### src/rtl/debounce_multicanal.sv
// Multi-channel push-button debouncer: synchroniser, per-channel stability counter and
// press/release pulses. Define DEBOUNCE_AUTO_REPEAT_EN to add per-channel auto-repeat pulses.
module debounce_multicanal #(
    parameter int unsigned              NUM_CANAIS    = 4,
    parameter int unsigned              COUNTER_WIDTH = 16,
    parameter logic [COUNTER_WIDTH-1:0] COUNTER_MAX   = {COUNTER_WIDTH{1'b1}},
    parameter int unsigned              SYNC_STAGES   = 2,
    parameter logic                     RESET_VALUE   = 1'b0,
    parameter int unsigned              REPEAT_DELAY  = 500,
    parameter int unsigned              REPEAT_PERIOD = 100
) (
    input  logic                  clock,
    input  logic                  reset,
    input  logic                  habilita,
    input  logic [NUM_CANAIS-1:0] botoesEntrada,
    output logic [NUM_CANAIS-1:0] botoesFiltrados,
    output logic [NUM_CANAIS-1:0] pulsoPressionado,
    output logic [NUM_CANAIS-1:0] pulsoSolto,
    output logic [NUM_CANAIS-1:0] pulsoRepeticao
);

    if (NUM_CANAIS < 1 || SYNC_STAGES < 2 || REPEAT_DELAY < 1 || REPEAT_PERIOD < 1)
    begin : g_param_check
        $error("debounce_multicanal: invalid parameter set");
    end

    logic [SYNC_STAGES-1:0][NUM_CANAIS-1:0]   sync_q, sync_d;
    logic [NUM_CANAIS-1:0]                    sinc;
    logic [NUM_CANAIS-1:0][COUNTER_WIDTH-1:0] cnt_q, cnt_d;
    logic [NUM_CANAIS-1:0]                    filt_q, filt_d;
    logic [NUM_CANAIS-1:0]                    press_q, press_d;
    logic [NUM_CANAIS-1:0]                    solto_q, solto_d;

    always_comb begin
        sync_d = {sync_q[SYNC_STAGES-2:0], botoesEntrada};
    end

    assign sinc = sync_q[SYNC_STAGES-1];

    // Any sample that agrees with the filtered level discards the whole count.
    always_comb begin
        cnt_d   = cnt_q;
        filt_d  = filt_q;
        press_d = '0;
        solto_d = '0;
        if (habilita) begin
            for (int i = 0; i < NUM_CANAIS; i++) begin
                if (sinc[i] == filt_q[i]) begin
                    cnt_d[i] = '0;
                end else if (cnt_q[i] < COUNTER_MAX) begin
                    cnt_d[i] = cnt_q[i] + COUNTER_WIDTH'(1);
                end else begin
                    cnt_d[i]   = '0;
                    filt_d[i]  = sinc[i];
                    press_d[i] = sinc[i];
                    solto_d[i] = ~sinc[i];
                end
            end
        end
    end

    always_ff @(posedge clock) begin
        if (reset) begin
            sync_q  <= {SYNC_STAGES{{NUM_CANAIS{RESET_VALUE}}}};
            cnt_q   <= '0;
            filt_q  <= {NUM_CANAIS{RESET_VALUE}};
            press_q <= '0;
            solto_q <= '0;
        end else begin
            sync_q  <= sync_d;
            cnt_q   <= cnt_d;
            filt_q  <= filt_d;
            press_q <= press_d;
            solto_q <= solto_d;
        end
    end

    assign botoesFiltrados  = filt_q;
    assign pulsoPressionado = press_q;
    assign pulsoSolto       = solto_q;

`ifdef DEBOUNCE_AUTO_REPEAT_EN
    localparam int unsigned RepW = $clog2(REPEAT_DELAY + REPEAT_PERIOD + 1);

    logic [NUM_CANAIS-1:0][RepW-1:0] rep_q, rep_d;
    logic [NUM_CANAIS-1:0]           rpt_q, rpt_d;

    // After the first delay the count cycles DELAY+1..DELAY+PERIOD, so it never overflows.
    always_comb begin
        rep_d = rep_q;
        rpt_d = '0;
        if (habilita) begin
            for (int i = 0; i < NUM_CANAIS; i++) begin
                if (!(filt_q[i] && filt_d[i])) begin
                    rep_d[i] = '0;
                end else begin
                    rep_d[i] = rep_q[i] + RepW'(1);
                    if (rep_d[i] == RepW'(REPEAT_DELAY)) begin
                        rpt_d[i] = 1'b1;
                    end else if (rep_d[i] == RepW'(REPEAT_DELAY + REPEAT_PERIOD)) begin
                        rpt_d[i] = 1'b1;
                        rep_d[i] = RepW'(REPEAT_DELAY);
                    end
                end
            end
        end
    end

    always_ff @(posedge clock) begin
        if (reset) begin
            rep_q <= '0;
            rpt_q <= '0;
        end else begin
            rep_q <= rep_d;
            rpt_q <= rpt_d;
        end
    end

    assign pulsoRepeticao = rpt_q;
`else
    assign pulsoRepeticao = '0;
`endif

endmodule

### config.mk
export PLATFORM = ihp-sg13g2
export DESIGN_NAME = debounce_multicanal
export DESIGN_NICKNAME = d
export VERILOG_FILES = /design/src/rtl/debounce_multicanal.sv
export SDC_FILE = /design/constraint.sdc
export NUM_CORES = 1
export LEC_CHECK = 0
export BUFFER_PORTS_ARGS = -buffer_cell sg13g2_buf_4
export CAP_MARGIN = 10
export CORE_AREA = 24 24 164 133
export CTS_BUF_LIST = sg13g2_buf_8
export DETAILED_ROUTE_END_ITERATION = 7
export DIE_AREA = 0 0 188 157
export GPL_TIMING_DRIVEN = 0
export PLACE_DENSITY = 0.8
export SLEW_MARGIN = 20
export SYNTH_ARGS = -nofsm -noshare
export SYNTH_HDL_FRONTEND = slang
export SYNTH_SLANG_ARGS = --single-unit
### constraint.sdc
create_clock -name clock -period 1.8 [get_ports clock]
set_clock_uncertainty 0.2 [all_clocks]
set_input_delay 0.18 -clock clock [delete_from_list [all_inputs] [get_ports clock]]
set_output_delay 0.18 -clock clock [all_outputs]
set_load 0.02 [all_outputs]
==> reports/qor.yml, run 1 <==
drt-initial-drc-count: 311
worstSetupStartpointType: "register"
drc: 0
hold_slack_ns: 0.03168
ys_warn_count: 1
ctsRootBufferMaster: "buf_8"
via_per_inst: 6.109
crit_type: "reg2reg"
post_synth_xor_area_fraction_pct: 1.483
final_core_util_pct: 70.25
cts.sink_count: 84
yosys-top-cells-area: "dfrbpq_1, a21oi_1, nand2_1"
synth_seq_cells: 84
synth_comb_area_leader: "simple AND/OR/NAND/NOR gates"
avgSynthCellArea_um2: 15.65
routabilityCongestion: 0.4710
path_clk_slew_ns: 0.03
route.antenna.remaining_nets: 0
pin_count: 23
cp_top_family: "buffers and inverters"
tap_cells: 0
synth_area_leader_cell: "dfrbpq_1"
synthCells: 563
synth_cell_types: 36
fillCellCount: 713
yosys.area_share.simple_pct: 29.08
htreeDepth: 4
cp.arrival_ns: 1.57
hp-class: "in2reg"
slew_viol_final: 0
rows: 28
ir_drop_mv: 5.986
synth_top_area_share_pct: 46.72
grt_pass1_wl_mm: 27.25
dp_cells: 691
rsz0062_at_grt: "no"
instances_no_fill: 724
max_stage_delay_ns: 0.25
power_density_nw_per_um2: 377.6
clockBufferDepth: 2
die_x_um: 188
power.leakage_nw: 321.7
placed_cell_area_um2: 9854
finalSetupTns_ns: 0
grt_overflow_total: 0
antenna_cells: 0
fin_crit_ns: 1.661
ys_seq_area_share_pct: 46.72
relSlewSlack_pct: 85.05
insertion_delay_ns: 0.23
grt_max_degree: 17
violations: "max-fanout violations"
coreArea_um2: 14780
start_util_pct: 59.59
track_usage_pct: 7.913
final_area_um2: 10390
mostFrequentLayoutCells: "dfrbpq_1, tiehi, buf_1"
max_slew.worst_pin.slew_ns: 0.3749
critPathRequiredTime_ns: 1.71
path_cells: "xor2_1, buf_1, buf_1, nand2_1, buf_4, buf_1, nor4_1, a21o_1"
grt_pass1_vias: 4247
path_max_fanout: 8
nets: 721
worstSetupEndpointType: "register"
synth_compound_area_share_pct: 11.35
syn_to_final_growth_pct: 17.90
hold_viol_final: 0
netlist_area_um2: 8809
setup_ws_ns: 0.1391
synth_ff_type: "dfrbpq_1"
critPathSlowestCell: "dfrbpq_1"
die_h_um: 157
maxCapViolations: 0
numCtsBuffers: 17
dpl.hpwl_mm: 12.65
portBuffers: 16
power_mw: 3.921
routed_wl_mm: 16.81
vias: 4423
muxShareOfSynthArea_pct: 4.140
fin_crit_sh_pct: 92.27
antenna_found_initial: 0
setup_violations: 0
dp_worst_setup_slack_ns: 0.03250
max_freq_mhz: 602.1
multiInputGateArea_um2: 4057
wire_per_inst_um: 23.21
critPathBufInv: 4
cts_tree: "done"
drt_pass1_iterations: 5
critPathMostFrequentCell: "buf_1"
drive_above_1_share_pct: 7.873
fp.dieArea_um2: 29520
run_status: "finished, violations left"
drv_fanout: 1
regArea_um2: 4115
path summary, 6_finish.rpt:
kind	end	startpoint	slack, ns	cells past startpoint
setup / recovery	cnt_q[15]	botoesFiltrados[0]	0.14	8
hold / removal	cnt_q[55]	reset	0.03	4
setup reg to reg	cnt_q[15]	botoesFiltrados[0]	0.14	8
hold reg to reg	sinc[1]	sync_d[5]	0.06	1
area by class of cell:
class	count	share of cell area, %
multi-input cells	393	39.06
tie cells	88	6.150
repair buffers	46	4.682
flip-flops and latches	84	39.62
clock inverters	12	0.6289
plain buffers	54	4.420
inverters	30	1.572
clock buffers	17	3.861
registers in the layout, summed over array words and instances, names as in the netlist:
name,count
cnt_q,64
botoesFiltrados,4
pulsoPressionado,4
pulsoSolto,4
sinc,4
sync_d,4
synth_stat cells (5+ instances only):
cell type   n
dfrbpq_1   84
nand2_1    52
a21oi_1    48
buf_1      37
o21ai_1    34
inv_1      30
nand4_1    26
nand3_1    24
nor2_1     24
nor2b_1    24
nand3b_1   22
nor3_1     21
mux2_1     19
nor4_1     16
buf_2      12
a22oi_1    10
and2_1     10
and3_1      9
and4_1      9
or3_1       8
a21o_1      7
xnor2_1     5
power by group:
part / internal [mW] / switching [mW]
Combinational: 0.0454 / 0.107
Sequential: 2.54 / 0.00364
Clock: 0.708 / 0.522
Total: 3.29 / 0.633
per-layer routing:
| metal | GRT usage (%) | wire length [um] |
|---|---|---|
| Metal3 | 11.64 | 6957 |
| Metal5 | 0 | 117 |
| Metal4 | 0.3879 | 1083 |
| Metal2 | 20.92 | 8648 |
worst register-to-register path, delay by kind of cell, from the launching register on:
| family | cells | stage delay (ns) |
|---|---|---|
| compound gates | 1 | 0.11 |
| xor+xnor | 1 | 0.14 |
| buf+inv | 4 | 0.56 |
| flops | 1 | 0.25 |
| simple gates | 2 | 0.29 |
what timing repair did:
item / in CTS / in global routing
setup buffers: 0 / 0
gates resized for setup: 0 / 0
hold endpoints to repair: 4 / 0
endpoints found under the setup margin: 0 / 0
hold buffers: 4 / 0
cells by family after synthesis:
group / count (synthesis)
AND/OR/NAND/NOR: 261
flip-flops: 84
other: 2
AO/OA/AOI/OAI: 103
buffers and inverters: 84
multiplexers: 20
XOR/XNOR: 9
Note: power is estimated with default switching activity, not from simulation.
==> run 2, diff against run 1 <==
- ABC_AREA: not set -> 1
- CORE_AREA: 24 24 164 133 -> 24 24 155 125
- CTS_CLUSTER_SIZE: not set -> 6
- DIE_AREA: 0 0 188 157 -> 0 0 179 149
- PLACE_DENSITY: 0.8 -> 0.82
==> reports/qor.yml, run 2 <==
synth_ff_type: "dfrbpq_1"
drive_above_1_share_pct: 10.51
route.antenna.remaining_nets: 0
coreArea_um2: 12830
path_cells: "inv_1, nor3_2, nand4_1, nor3_2, nand4_1, nor3_2, nand3_1, nor2_2, nand3_1, nand2_1"
violations: "max-fanout violations"
ys_warn_count: 1
setup_violations: 0
cts.sink_count: 84
clockBufferDepth: 2
drt_pass1_iterations: 4
hp-class: "in2reg"
critPathMostFrequentCell: "nor3_2"
power_density_nw_per_um2: 404.7
drv_fanout: 1
power_switching_mw: 0.5926
largest_reg_flops: 64
critPathRequiredTime_ns: 1.71
synth_top_area_share_pct: 53.88
relSlewSlack_pct: 89.07
intPower_mw: 3.280
antenna_cells: 0
path_clk_slew_ns: 0.03
syn_to_final_growth_pct: 25.27
grt_pass1_wl_mm: 22.92
start_util_pct: 59.53
regMostFlops: "cnt_q"
ir_drop_mv: 7.349
run_status: "finished, violations left"
pwr-share-comb_pct: 3.1
dpl.hpwl_mm: 10.02
swShare_pct: 15.30
critPathBufInv: 1
ys_seq_area_share_pct: 53.88
die_h_um: 149
final_common_cell: "buf_1"
synth_area_leader_cell: "dfrbpq_1"
htreeDepth: 4
grt_overflow_total: 0
tap_cells: 0
maxCapViolations: 0
netlist_area_um2: 7639
power_mw: 3.873
die_x_um: 179
worstSetupStartpointType: "register"
worstSetupEndpointType: "register"
seqPwrFrac_pct: 65.7
nets: 701
hold_viol_final: 0
drt-initial-drc-count: 312
rsz0062_at_grt: "yes"
yosys-top-cells-area: "dfrbpq_1, nand2_1, a21oi_1"
max_slew.worst_pin.slew_ns: 0.2741
power.clock.fraction_pct: 31.3
insertion_delay_ns: 0.23
avgSynthCellArea_um2: 15.22
via_per_inst: 5.466
final_core_util_pct: 74.58
drc: 0
routabilityCongestion: 0.4396
synth_seq_cells: 84
path_max_fanout: 3
power.leakage_nw: 254.4
pin_count: 23
critPathSlowestCell: "dfrbpq_1"
vias: 3848
grt_max_degree: 17
mostFrequentLayoutCells: "buf_1, tiehi, nand2_1"
wire_per_inst_um: 20.32
routed_wl_mm: 14.31
track_usage_pct: 7.456
max_freq_mhz: 562.6
crit_type: "reg2reg"
max_stage_delay_ns: 0.20
portBuffers: 16
cts_tree: "done"
grt_pass1_vias: 3714
fin_crit_sh_pct: 98.74
rows: 26
synth_cell_types: 24
numCtsBuffers: 17
synthTopCellsByCount: "dfrbpq_1, nand2_1, inv_1"
cp.arrival_ns: 1.68
fin_crit_ns: 1.777
cp_top_family: "simple AND/OR/NAND/NOR gates"
ctsRootBufferMaster: "buf_8"
fp.dieArea_um2: 26670
synthCells: 502
antenna_found_initial: 0
slew_viol_final: 0
==> run 2: metal layers <==
metal | vias to the layer above | share of wire (%) | routed length, um | global-route usage (%)
Metal2 | 1672 | 56 | 7941 | 20.47
Metal3 | 146 | 39 | 5550 | 10.44
Metal1 | 2026 | - | - | -
Metal5 | - | 0.20 | 28 | 0
Metal4 | 4 | 5.5 | 787 | 0.1028
==> run 2: cells by family (layout without fill, tap and decap cells) <==
| group | Yosys count | in the layout | synth area share, % |
|---|---|---|---|
| AO/OA/AOI/OAI | 84 | 84 | 11.06 |
| XOR/XNOR | 7 | 7 | 1.330 |
| buffers and inverters | 98 | 214 | 7.578 |
| flip-flops | 84 | 84 | 53.88 |
| other | 2 | 88 | 0.1900 |
| AND/OR/NAND/NOR | 227 | 227 | 25.96 |
==> run 2: timing repair <==
| action | CTS | global route |
|---|---|---|
| setup endpoints to repair | 21 | 25 |
| gates resized for setup | 6 | 14 |
| hold endpoints to repair | 5 | 0 |
| hold buffers | 5 | 0 |
| pin swaps | 25 | 34 |
| setup buffers | 28 | 21 |
==> run 2: area by class of cell <==
class,count,area [um2]
sequential,84,4135
fill,554,3262
multi-input combinational,318,2948
timing repair buffer,87,792.9
tie,88,638.7
inverter,74,411.9
clock buffer,17,401.0
buffer,24,176.0
clock inverter,12,65.32
==> run 2: worst paths after layout <==
check | start | to | slack (ns) | depth (start not counted)
setup / recovery | cnt_q[3] | botoesFiltrados[0] | 0.02 | 10
hold / removal | habilita | cnt_q[17] | 0.05 | 2
setup reg to reg | cnt_q[3] | botoesFiltrados[0] | 0.02 | 10
hold reg to reg | sync_d[6] | sinc[2] | 0.06 | 1
==> run 2: metrics by stage <==
| stage | cells | setup slack, ns | hold slack, ns | setup TNS [ns] | cell area [um2] |
|---|---|---|---|---|---|
| final | 704 | 0.02267 | 0.04555 | 0 | 9569 |
| after global routing | 704 | -0.07844 | 0.05018 | -0.6346 | 9569 |
| after CTS | 686 | -0.002512 | 0.03434 | -0.002512 | 9408 |
| after detailed placement | 624 | -0.2202 | 0.05139 | -2.235 | 8640 |
| after global placement | 604 | -0.1077 | 0.04776 | -0.9364 | 8495 |
| after floorplan | 588 | 0.1658 | 0.04636 | 0 | 8263 |
==> run 2: power groups by stage <==
stage	sequential (mW)	clock [mW]	combinational, mW
floorplan	2.57	0	0.0663
global placement	2.57	0	0.0908
detailed placement	2.57	0	0.104
CTS	2.54	1.23	0.112
global route	2.54	1.30	0.133
finish	2.54	1.21	0.118
==> run 3, diff against run 2 <==
- CELL_PAD_IN_SITES_DETAIL_PLACEMENT: not set -> 1
- CELL_PAD_IN_SITES_GLOBAL_PLACEMENT: not set -> 2
- CORE_AREA: 24 24 155 125 -> 24 24 183 147
- DIE_AREA: 0 0 179 149 -> 0 0 207 171
- PLACE_DENSITY: 0.82 -> not set
- PLACE_DENSITY_LB_ADDON: not set -> 0.1
==> reports/qor.yml, run 3 (synthesis gave the netlist of run 2 again) <==
fin_crit_ns: 1.797
cp.arrival_ns: 1.69
r2r_start: "cnt_q[1]"
max_slew.worst_pin.slew_ns: 0.2526
cts_tree: "done"
critPathLaunch: "cnt_q[1]"
max_freq_mhz: 556.6
syn_to_final_growth_pct: 28.15
routed_wl_mm: 16.36
path_max_fanout: 2
via_per_inst: 5.367
r2r_slack_ns: 0.003
insertion_delay_ns: 0.23
die_h_um: 171
numCtsBuffers: 17
nets: 720
critPathRequiredTime_ns: 1.70
run_status: "finished, violations left"
slew_viol_final: 0
wire_per_inst_um: 22.62
rr_endpoint: "cnt_q[15]"
instances_no_fill: 723
drive_above_1_share_pct: 12.72
grt_pass1_wl_mm: 27.05
path_clk_slew_ns: 0.03
route.antenna.remaining_nets: 0
portBuffers: 16
crit_type: "reg2reg"
die_x_um: 207
drv_fanout: 1
violations: "max-fanout violations"
grt_max_degree: 17
rr_worst_depth: 13
dp_cells: 624
clockBufferDepth: 2
hold_start: "habilita"
tap_cells: 0
drc: 0
hold_viol_final: 0
routabilityCongestion: 0.4551
vias: 3880
regMostFlops: "cnt_q"
relSlewSlack_pct: 89.93
dp_worst_setup_slack_ns: -0.3809
pin_count: 23
grt_pass1_vias: 4199
dpl.hpwl_mm: 11.54
cts.sink_count: 84
fin_crit_sh_pct: 99.81
track_usage_pct: 6.608
worstSetupStartpointType: "register"
rows: 31
power.leakage_nw: 518.6
drt_pass1_iterations: 4
rsz0062_at_grt: "yes"
fillCellCount: 1323
start_util_pct: 41.03
setup_violations: 0
antenna_cells: 0
worstSetupEndpointType: "register"
htreeDepth: 4
coreArea_um2: 18620
ir_drop_mv: 10.18
power_density_nw_per_um2: 398.0
regArea_um2: 4131
multiInputGateArea_um2: 2988
grt_overflow_total: 0
min_to: "cnt_q[17]"
ctsRootBufferMaster: "buf_8"
largest_reg_flops: 64
hp-class: "in2reg"
antenna_found_initial: 0
setup_ws_ns: 0.003356
min_path_cells: 2
final_common_cell: "buf_1"
drt-initial-drc-count: 139
maxCapViolations: 0
fp.dieArea_um2: 35400
mostFrequentLayoutCells: "buf_1, tiehi, nand2_1"
run 3: through the flow:
step | power [mW] | TNS (ns) | cell area, um2 | hold WS, ns | util (%)
6_report | 3.896 | 0 | 9789 | 0.01803 | 52.58
3_5_place_dp | 2.676 | -5.265 | 8640 | 0.05495 | 46.41
4_1_cts | 3.918 | -0.1672 | 9734 | 0.01253 | 52.29
5_1_grt | 4.014 | -1.751 | 9789 | 0.02552 | 52.58
2_1_floorplan | 2.632 | 0 | 8263 | 0.04636 | -
3_3_place_gp | 2.663 | -3.213 | 8495 | 0.04829 | 45.63
run 3: worst max-delay path by stage:
| stage | to | slack (ns) |
|---|---|---|
| detailed placement | botoesFiltrados[0] | -0.38 |
| global placement | botoesFiltrados[0] | -0.27 |
| floorplan | botoesFiltrados[1] | 0.17 |
| CTS | botoesFiltrados[2] | -0.03 |
| global route | botoesFiltrados[0] | -0.17 |
| finish | cnt_q[15] | 0.003 |
run 3: final cells by class:
| cell class | count | area share [%] |
|---|---|---|
| sequential | 84 | 42.21 |
| clock buffer | 17 | 4.096 |
| tie | 88 | 6.525 |
| timing repair buffer | 106 | 9.935 |
| clock inverter | 12 | 0.6673 |
| multi-input combinational | 318 | 30.53 |
| buffer | 24 | 1.798 |
| inverter | 74 | 4.245 |
run 3: critical path, cell delays in order (launching register included):
cell	delay (ns)
dfrbpq_2	0.20
nand2_2	0.08
nor3_2	0.11
nand4_1	0.14
buf_4	0.12
nor3_2	0.10
nand4_1	0.17
nor3_2	0.12
buf_1	0.10
buf_2	0.09
nand2_2	0.06
nand2_2	0.03
nand3_1	0.08
a21oi_1	0.09
run 3: power by group:
part	switching [mW]	internal (mW)
Combinational	0.0887	0.0339
Sequential	0.00407	2.54
Clock	0.523	0.708
run 3: routing by layer:
layer / part of all wire [%] / track usage, % / vias up / wire [um]
Metal1: - / - / 2058 / -
Metal5: 0 / 0 / - / 0
Metal4: 2.6 / 0.2642 / 0 / 423
Metal2: 56 / 17.01 / 1757 / 9189
Metal3: 41 / 9.978 / 65 / 6743
run 3: timing repair:
| item | CTS | global route |
|---|---|---|
| endpoints found under the hold margin | 5 | 0 |
| pin swaps | 27 | 32 |
| endpoints found under the setup margin | 23 | 46 |
| gates resized for setup | 8 | 23 |
| hold buffers | 5 | 0 |
| gates cloned | 0 | 0 |
| setup buffers | 70 | 18 |
